<file path="src/rtl/mul_div_unit_if.sv">
// +--------------------------------------------------------------------+
// | mul_div_if                                                         |
// | Start/busy/done handshake and operand/result bus for mul_div_unit. |
// | Revision: 1.0                                                      |
// +--------------------------------------------------------------------+
`default_nettype none

interface mul_div_if #(
  parameter int DATA_WIDTH = 16
);
  logic                  start;
  logic                  op;
  logic [DATA_WIDTH-1:0] a;
  logic [DATA_WIDTH-1:0] b;
  logic                  busy;
  logic                  done;
  logic [DATA_WIDTH-1:0] result_lo;
  logic [DATA_WIDTH-1:0] result_hi;
  logic                  div_by_zero;

  modport master (
    output start, op, a, b,
    input  busy, done, result_lo, result_hi, div_by_zero
  );

  modport slave (
    input  start, op, a, b,
    output busy, done, result_lo, result_hi, div_by_zero
  );
endinterface

`default_nettype wire

</file>
<file path="src/rtl/mul_div_unit.sv">
// +--------------------------------------------------------------------+
// | mul_div_unit                                                       |
// | Iterative unsigned multiply (shift-add) / divide (restoring).      |
// | Revision: 1.0                                                      |
// +--------------------------------------------------------------------+
`default_nettype none

module mul_div_unit #(
  parameter int DATA_WIDTH = 16
) (
  input  wire logic clk,
  input  wire logic rst,
  mul_div_if.slave  bus
);

  localparam int CNT_W = (DATA_WIDTH > 1) ? $clog2(DATA_WIDTH) : 1;
  localparam logic [CNT_W-1:0] C_LAST = CNT_W'(DATA_WIDTH - 1);

  localparam logic [1:0] S_IDLE = 2'd0;
  localparam logic [1:0] S_RUN  = 2'd1;
  localparam logic [1:0] S_DONE = 2'd2;

  logic [1:0]            r_state;
  logic [CNT_W-1:0]      r_cnt;
  logic                  r_op;
  logic [DATA_WIDTH-1:0] r_opb;
  logic [DATA_WIDTH-1:0] r_hi;
  logic [DATA_WIDTH-1:0] r_lo;
  logic [DATA_WIDTH-1:0] r_result_lo;
  logic [DATA_WIDTH-1:0] r_result_hi;
  logic                  r_dbz;

  logic                  w_accept;
  logic [DATA_WIDTH:0]   w_mul_sum;
  logic [DATA_WIDTH:0]   w_div_shift;
  logic [DATA_WIDTH:0]   w_div_diff;
  logic                  w_qbit;
  logic [DATA_WIDTH-1:0] w_next_hi;
  logic [DATA_WIDTH-1:0] w_next_lo;

  assign w_accept = bus.start && ((r_state == S_IDLE) || (r_state == S_DONE));

  // r_hi holds the upper accumulator (mul) or partial remainder (div);
  // r_lo holds the multiplier (mul) or dividend shifting into quotient (div).
  always_comb begin
    w_mul_sum   = {1'b0, r_hi} + (r_lo[0] ? {1'b0, r_opb} : '0);
    w_div_shift = {r_hi, r_lo[DATA_WIDTH-1]};
    w_div_diff  = w_div_shift - {1'b0, r_opb};
    w_qbit      = ~w_div_diff[DATA_WIDTH];
    w_next_hi   = '0;
    w_next_lo   = '0;
    if (r_op) begin
      w_next_hi = w_qbit ? w_div_diff[DATA_WIDTH-1:0] : w_div_shift[DATA_WIDTH-1:0];
      w_next_lo = {r_lo[DATA_WIDTH-2:0], w_qbit};
    end else begin
      w_next_hi = w_mul_sum[DATA_WIDTH:1];
      w_next_lo = {w_mul_sum[0], r_lo[DATA_WIDTH-1:1]};
    end
  end

  always_ff @(posedge clk or posedge rst) begin
    if (rst) begin
      r_state     <= S_IDLE;
      r_cnt       <= '0;
      r_op        <= 1'b0;
      r_opb       <= '0;
      r_hi        <= '0;
      r_lo        <= '0;
      r_result_lo <= '0;
      r_result_hi <= '0;
      r_dbz       <= 1'b0;
    end else if (r_state == S_RUN) begin
      r_hi  <= w_next_hi;
      r_lo  <= w_next_lo;
      r_cnt <= r_cnt + 1'b1;
      if (r_cnt == C_LAST) begin
        r_result_lo <= w_next_lo;
        r_result_hi <= w_next_hi;
        r_state     <= S_DONE;
      end
    end else if (w_accept) begin
      r_op  <= bus.op;
      r_opb <= bus.b;
      r_hi  <= '0;
      r_lo  <= bus.a;
      r_cnt <= '0;
      r_dbz <= 1'b0;
      if (bus.op && (bus.b == '0)) begin
        r_result_lo <= '1;
        r_result_hi <= bus.a;
        r_dbz       <= 1'b1;
        r_state     <= S_DONE;
      end else begin
        r_state <= S_RUN;
      end
    end else begin
      r_state <= S_IDLE;
    end
  end

  assign bus.busy        = (r_state == S_RUN);
  assign bus.done        = (r_state == S_DONE);
  assign bus.result_lo   = r_result_lo;
  assign bus.result_hi   = r_result_hi;
  assign bus.div_by_zero = r_dbz;

endmodule

`default_nettype wire

</file>
<file path="src/flat_wrapper.sv">
// flat-port wrapper written by rule: the top's interface ports become plain ports
module mul_div_unit_flat 
#(
  parameter int DATA_WIDTH = 16
)
  (clk, rst, bus_start, bus_op, bus_a, bus_b, bus_busy, bus_done, bus_result_lo, bus_result_hi, bus_div_by_zero);
  mul_div_if #(.DATA_WIDTH(DATA_WIDTH)) bus_i ();
  input  wire logic clk;
  input  wire logic rst;
  input wire logic [$bits(bus_i.start)-1:0] bus_start;
  input wire logic [$bits(bus_i.op)-1:0] bus_op;
  input wire logic [$bits(bus_i.a)-1:0] bus_a;
  input wire logic [$bits(bus_i.b)-1:0] bus_b;
  output wire logic [$bits(bus_i.busy)-1:0] bus_busy;
  output wire logic [$bits(bus_i.done)-1:0] bus_done;
  output wire logic [$bits(bus_i.result_lo)-1:0] bus_result_lo;
  output wire logic [$bits(bus_i.result_hi)-1:0] bus_result_hi;
  output wire logic [$bits(bus_i.div_by_zero)-1:0] bus_div_by_zero;
  assign bus_i.start = bus_start;
  assign bus_i.op = bus_op;
  assign bus_i.a = bus_a;
  assign bus_i.b = bus_b;
  assign bus_busy = bus_i.busy;
  assign bus_done = bus_i.done;
  assign bus_result_lo = bus_i.result_lo;
  assign bus_result_hi = bus_i.result_hi;
  assign bus_div_by_zero = bus_i.div_by_zero;
  mul_div_unit #(.DATA_WIDTH(DATA_WIDTH)) u_core (.clk(clk), .rst(rst), .bus(bus_i));
endmodule
</file>
<file path="config.mk">
export PLATFORM = ihp-sg13g2
export DESIGN_NAME = mul_div_unit_flat
export DESIGN_NICKNAME = d
export VERILOG_FILES = /design/src/rtl/mul_div_unit_if.sv /design/src/rtl/mul_div_unit.sv /design/src/flat_wrapper.sv
export SDC_FILE = /design/constraint.sdc
export NUM_CORES = 1
export LEC_CHECK = 0
export ABC_AREA = 1
export BUFFER_PORTS_ARGS = -buffer_cell sg13g2_buf_4
export CAP_MARGIN = 40
export CELL_PAD_IN_SITES_DETAIL_PLACEMENT = 1
export CELL_PAD_IN_SITES_GLOBAL_PLACEMENT = 1
export CORE_MARGIN = 24
export CORE_UTILIZATION = 46
export DETAILED_ROUTE_END_ITERATION = 8
export MAX_ROUTING_LAYER = Metal4
export PLACE_DENSITY_LB_ADDON = 0.1
export SYNTH_ARGS = -nofsm -noshare
export SYNTH_HDL_FRONTEND = slang
export SYNTH_SLANG_ARGS = --single-unit
</file>
<file path="constraint.sdc">
create_clock -name clk -period 3.2 [get_ports clk]
set_clock_uncertainty 0.2 [all_clocks]
set_input_delay 0.64 -clock clk [delete_from_list [all_inputs] [get_ports clk]]
set_output_delay 0.64 -clock clk [all_outputs]
set_load 0.1 [all_outputs]
</file>
==> impl_metrics.toml, run 1 <==
[outcome]
status = "complete, but fails checks"
violations = "max-fanout violations"

[timing]
slew_violations = 0
tns_ns = 0
finalHoldViolations = 0
layout_min_cycle_time_ns = 2.71
rsz0062_at_grt = "false"
worst_pin_slew_ns = 0.332
relSlewSlack_pct = 86.7
fin_crit_sh_pct = 84.5
max_freq_mhz = 370
setup_violations = 0
drv_fanout = 1

[synth]
yosysTopAreaCell = "dfrbpq_1"
synthTopCellsByArea = "dfrbpq_1 43%, nand2_1 9.4%, o21ai_1 6.9%, a21oi_1 6.7%, nand3_1 4.8%"
synthesis.area_sq_um = 9920
synth-compound-area-share_pct = 18.1
ys_seq_elements = 88
synth_xor_area_share_pct = 3.22
yosysTopAreaCellShare_pct = 43.4
yosysSeqAreaShare_pct = 43.4
ys_warn_count = 1
synth.distinct_cells = 31
synth-simple-area-share_pct = 26.3
synthCells = 734
synth_comb_area_leader = "simple AND/OR/NAND/NOR gates"
synth_fp_nets = 770
synthFlopType = "dfrbpq_1"
synthMuxAreaShare_pct = 0
postSynthAreaPerCell_sq_um = 13.5

[floorplanning]
die-height_um = 195
die_w_um = 195
dieArea_sq_um = 38000
tapCellCount = 0
row_count = 38
initial_utilization_pct = 47.0
ios = 71
core_area_sq_um = 21100

[global_routing]
first_global_vias = 5711
overflow = 0
grt_max_degree = 17
track_usage_pct = 11.9
antenna_found_initial = 0
grt_pass1_wl_um = 38100

[clocking]
cts_made_buffers = 17
clockRootBuffer = "buf_8"
cts_resized = 0
cts.clk_slew.worst_paths_ns = 0.03
cts_hold_buf = 0
clk_latency_ns = 0.31
cts_tree = "done"
postCtsSetupBuffers = 0
cts_max_level = 4
cts_buffer_depth = 2
cts_sinks = 88

[worst_hold_path]
hold_class = "flip-flop to flip-flop"

[setup_path]
worstPathRequired_ns = 3.16
cp_max_fo = 8
crit_type = "flip-flop to flip-flop"
crit_buf_inv = 3
crit_family = "simple AND/OR/NAND/NOR gates"
critical_path_arrival_ns = 2.66
cp-end-kind = "flip-flop"
cp_slowest_cell = "dfrbpq_1"
max_stage_delay_ns = 0.21
start_kind = "flip-flop"
crit_path_frequent_cell = "nand2_2"

[final_layout]
n_antenna_cell = 0
fin_nets = 881
fillers = 1494
seqCellArea_sq_um = 4310
multiInputGateArea_sq_um = 4730
fin_area_sq_um = 11800
instances_no_fill = 851
area_growth_syn_to_layout_pct = 18.5
drive_above_1_share_pct = 13.7

[detailed_routing]
wl_per_cell_um = 28.5
first_iter_violations = 281
antenna_left = 0
wl_metal4_um = 923
wirelength_metal2_um = 13200
dr_total_vias = 5386
firstDrtPassIters = 4
routed_wl_um = 24300
post-route-drc-count = 0
detail_route.vias_per_cell = 6.33
dr_wl_metal3_um = 10100

[placed_design]
place_inst = 826
placed_cell_area_sq_um = 11000
gp_congestion = 0.646
hpwl_um = 19700
io_buffer_count = 70

[power]
power_density_nw_per_um2 = 621
p_leak_nw = 569
worst_ir_drop_vdd_mv = 9.88

[flow_run]
maxCapViolCount = 0
-- through the flow --
stage | hold slack [ns] | total power [mW] | util [%] | setup slack, ns
after floorplan | 0.0755 | 5.24 | - | 0.631
after detailed placement | 0.0898 | 6.19 | 52.0 | 0.451
after CTS | 0.0988 | 7.34 | 55.7 | 0.449
after global routing | 0.118 | 7.77 | 55.7 | 0.175
final | 0.0943 | 7.31 | 55.7 | 0.494
after global placement | 0.0870 | 6.06 | 52.0 | 0.573
-- where the power goes --
part	internal (mW)	switching [mW]
Clock	0.756	0.354
Combinational	1.18	2.48
Sequential	2.25	0.291
Total	4.18	3.13
-- final cells by class --
type	count	area share, %
repair buffers	128	12.2
clock buffers	17	6.37
multi-input cells	524	40.2
inverters	86	4.12
clock inverters	8	0.370
flip-flops and latches	88	36.7
-- cell usage after synthesis (2+ instances only) --
library cell  instances
a21o_1                6
a21oi_1              73
a22oi_1              34
and2_1                4
and3_1                3
buf_1                22
buf_2                 2
buf_4                 6
buf_8                 5
dfrbpq_1             88
inv_1                81
inv_2                 3
inv_4                 2
nand2_1             128
nand2_2              18
nand2b_1             28
nand3_1              52
nand3b_1              4
nand4_1               2
nor2_1               40
nor2_2                4
nor2b_1              11
nor3_1               13
nor4_1                3
o21ai_1              76
xnor2_1              18
xor2_1                4
-- worst reg2reg max path, stage by stage, from the launching register on --
cell	delay (ns)
dfrbpq_1	0.21
inv_4	0.04
nor2_2	0.04
o21ai_1	0.17
nand2_2	0.08
nand2_2	0.05
nand2_2	0.05
nand2_2	0.05
nand2_2	0.06
nand2_2	0.04
nand3_1	0.11
nand2_2	0.05
nand3_1	0.11
nand2_2	0.06
nand3_1	0.10
nand2_2	0.05
nand3_1	0.08
nand2_2	0.05
nand2_2	0.06
nand2_2	0.05
nand3_1	0.10
nand2_2	0.09
buf_1	0.12
buf_1	0.19
nand2_1	0.08
nand3_1	0.05
nand3_1	0.14
a22oi_1	0.10
-- worst paths after layout --
| kind | from | end | slack [ns] | cells past startpoint |
|---|---|---|---|---|
| worst min-delay path | u_core.bus.result_lo[12]$_DFFE_PP0P_ | u_core.bus.result_lo[12]$_DFFE_PP0P_ | 0.09 | 2 |
| max in group asynchronous | rst | u_core.r_opb[0]$_DFFE_PP0P_ | 1.51 | 5 |
| worst max-delay path | u_core.r_opb[0]$_DFFE_PP0P_ | u_core.bus.result_hi[8]$_DFFE_PP0P_ | 0.49 | 27 |
| worst max register to register | u_core.r_opb[0]$_DFFE_PP0P_ | u_core.bus.result_hi[8]$_DFFE_PP0P_ | 0.49 | 27 |
| worst min register to register | u_core.bus.result_lo[12]$_DFFE_PP0P_ | u_core.bus.result_lo[12]$_DFFE_PP0P_ | 0.09 | 2 |
| min in group asynchronous | rst | u_core.bus.result_hi[12]$_DFFE_PP0P_ | 0.50 | 2 |
-- layout by cell type, fill, tap and decap left out, types with 6 or more instances in the layout --
cell type    n
nand2_1    128
inv_1       89
dfrbpq_1    88
o21ai_1     76
a21oi_1     73
buf_4       70
buf_1       57
nand3_1     52
nor2_1      40
a22oi_1     34
nand2b_1    28
xnor2_1     18
nand2_2     18
buf_16      16
nor3_1      13
nor2b_1     11
a21o_1       6
-- registers in the layout (all words and copies together), names as in the netlist --
name,cells
u_core.r_lo,16
u_core.r_state,2
u_core.r_hi,16
u_core.bus.result_lo,16
u_core.bus.div_by_zero,1
u_core.r_opb,16
u_core.bus.result_hi,16
u_core.r_op,1
u_core.r_cnt,4
-- cell families after synthesis --
family | after synthesis
and+or+nand+nor | 313
buffers and inverters | 122
AOI/OAI and AO/OA | 189
DFF | 88
xor gates and xnor gates | 22
-- metal layers --
layer | track usage [%] | vias up | part of all wire, %
Metal1 | - | 2730 | -
Metal2 | 22.2 | 2541 | 55
Metal3 | 12.9 | 115 | 42
Metal4 | 0.277 | 0 | 3.8
Metal5 | - | - | 0
Power figures use the tool's default switching activity.
==> inputs of run 2 (changes only) <==
==> constraint.sdc (replaced) <==
create_clock -name clk -period 2.65 [get_ports clk]
set_clock_uncertainty 0.2 [all_clocks]
set_input_delay 0.53 -clock clk [delete_from_list [all_inputs] [get_ports clk]]
set_output_delay 0.53 -clock clk [all_outputs]
set_load 0.1 [all_outputs]
==> impl_metrics.toml, run 2 (same netlist as run 1, synthesis figures left out) <==
[timing]
max_freq_mhz = 339
fin_crit_sh_pct = 111
rsz0062_at_grt = "true"
holdWs_ns = 0.102
worst_pin_slew_ns = 0.403
slew_violations = 0
layout_min_cycle_time_ns = 2.95
setup_ws_ns = -0.302
tns_ns = -0.886
relSlewSlack_pct = 83.9
drv_fanout = 1
finalHoldViolations = 0
setup_violations = 17

[setup_path]
cp_slowest_cell = "dfrbpq_2"
crit-reg2reg-launch = "u_core.r_opb[1]$_DFFE_PP0P_"
cp-startpoint = "u_core.r_opb[1]$_DFFE_PP0P_"
crit_buf_inv = 23
cp.depth = 30
endpoint = "u_core.r_hi[0]$_DFFE_PP0P_"
rr_worst_depth = 30
critical_path_arrival_ns = 2.92
r2r_slack_ns = -0.30
worstPathRequired_ns = 2.62
cp_max_fo = 3
r2r-end = "u_core.r_hi[0]$_DFFE_PP0P_"
crit_type = "flip-flop to flip-flop"
max_stage_delay_ns = 0.21
cp-end-kind = "flip-flop"
start_kind = "flip-flop"
crit_path_frequent_cell = "buf_1"
crit_family = "buffers and inverters"

[placed_design]
io_buffer_count = 70
place_inst = 830
placed_cell_area_sq_um = 11000
place_ws_ns = -0.00919
gp_congestion = 0.654
hpwl_um = 19900

[floorplanning]
core_area_sq_um = 21100
tapCellCount = 0
ios = 71
row_count = 38
die-height_um = 195
initial_utilization_pct = 47.0
die_w_um = 195
dieArea_sq_um = 38000

[clocking]
cts_max_level = 4
cts_buffer_depth = 2
cts_hold_buf = 0
cts_tree = "done"
cts_made_buffers = 17
clockRootBuffer = "buf_8"
cts_sinks = 88
clk_latency_ns = 0.30
cts.clk_slew.worst_paths_ns = 0.03

[final_layout]
area_growth_syn_to_layout_pct = 27.8
fin_area_sq_um = 12700
fillers = 1512
n_antenna_cell = 0
drive_above_1_share_pct = 16.5
final_common_cell = "buf_1"
postLayoutCoreUtil_pct = 60.1
instances_no_fill = 951
fin_nets = 981
final_cell_mix = "151 x buf_1, 104 x nand2_1, 89 x inv_1, 82 x dfrbpq_1, 76 x o21ai_1"

[detailed_routing]
routed_wl_um = 29600
dr_total_vias = 6220
wl_per_cell_um = 31.1
post-route-drc-count = 0
highest_layer = "Metal4"
detail_route.vias_per_cell = 6.54
first_iter_violations = 375
firstDrtPassIters = 5
wirelength_metal2_um = 15800
wl_metal4_um = 2510
antenna_left = 0
dr_wl_metal3_um = 11200

[global_routing]
overflow = 0
grt_max_degree = 17
antenna_found_initial = 0
grt_pass1_wl_um = 38900
track_usage_pct = 12.0
first_global_vias = 5806

[worst_hold_path]
hp-start = "u_core.bus.result_lo[6]$_DFFE_PP0P_"
hold_class = "flip-flop to flip-flop"

[power]
worst_ir_drop_vdd_mv = 11.2
totalPowerFinal_mw = 9.69
p_leak_nw = 502
power_density_nw_per_um2 = 763

[outcome]
status = "complete, but fails checks"
violations = "max-fanout violations, negative setup slack"

[flow_run]
maxCapViolCount = 0
[run 2: cell count changes in the layout (fill, tap and decap cells not counted), sizes merged]
cell,before,now
buf,145,245
[run 2: power breakdown]
group          internal (mW)  switching [mW]
clock                  0.913           0.453
sequential              2.72           0.375
combinational           1.80            3.43
[run 2: final cells by class]
cell class / count / area, sq um / area share (%)
Inverter: 86 / 488 / 3.85
Multi-Input combinational cell: 524 / 4840 / 38.1
Clock buffer: 17 / 749 / 5.91
Clock inverter: 8 / 43.5 / 0.343
Sequential cell: 88 / 4320 / 34.1
Timing Repair Buffer: 228 / 2250 / 17.7
[run 2: per-layer routing]
layer / vias to the layer above / track usage, %
Metal5: - / -
Metal4: 0 / 0.219
Metal3: 285 / 12.9
Metal2: 3011 / 22.7
Metal1: 2924 / -
[run 2: worst min path at each step]
stage / to / slack, ns / cells after the start
after floorplan: u_core.r_cnt[2]$_DFFE_PP0P_ / 0.08 / 2
after global placement: u_core.bus.result_lo[13]$_DFFE_PP0P_ / 0.09 / 2
after detailed placement: u_core.bus.result_lo[14]$_DFFE_PP0P_ / 0.09 / 2
after CTS: u_core.r_lo[14]$_DFFE_PP0P_ / 0.10 / 2
after global routing: u_core.r_lo[14]$_DFFE_PP0P_ / 0.12 / 2
final: u_core.bus.result_lo[6]$_DFFE_PP0P_ / 0.10 / 2
[run 2: worst register-to-register path, delay by kind of cell, from the launching register on]
kind	cells	stage delay, ns
compound gates	1	0.06
buf+inv	23	1.91
flops	1	0.21
simple gates	6	0.43
[run 2: timing repair]
action                                 CTS  global route
setup endpoints to repair                0            34
endpoints found under the hold margin    0             0
setup buffers                            0           101
gates resized for setup                  0            43
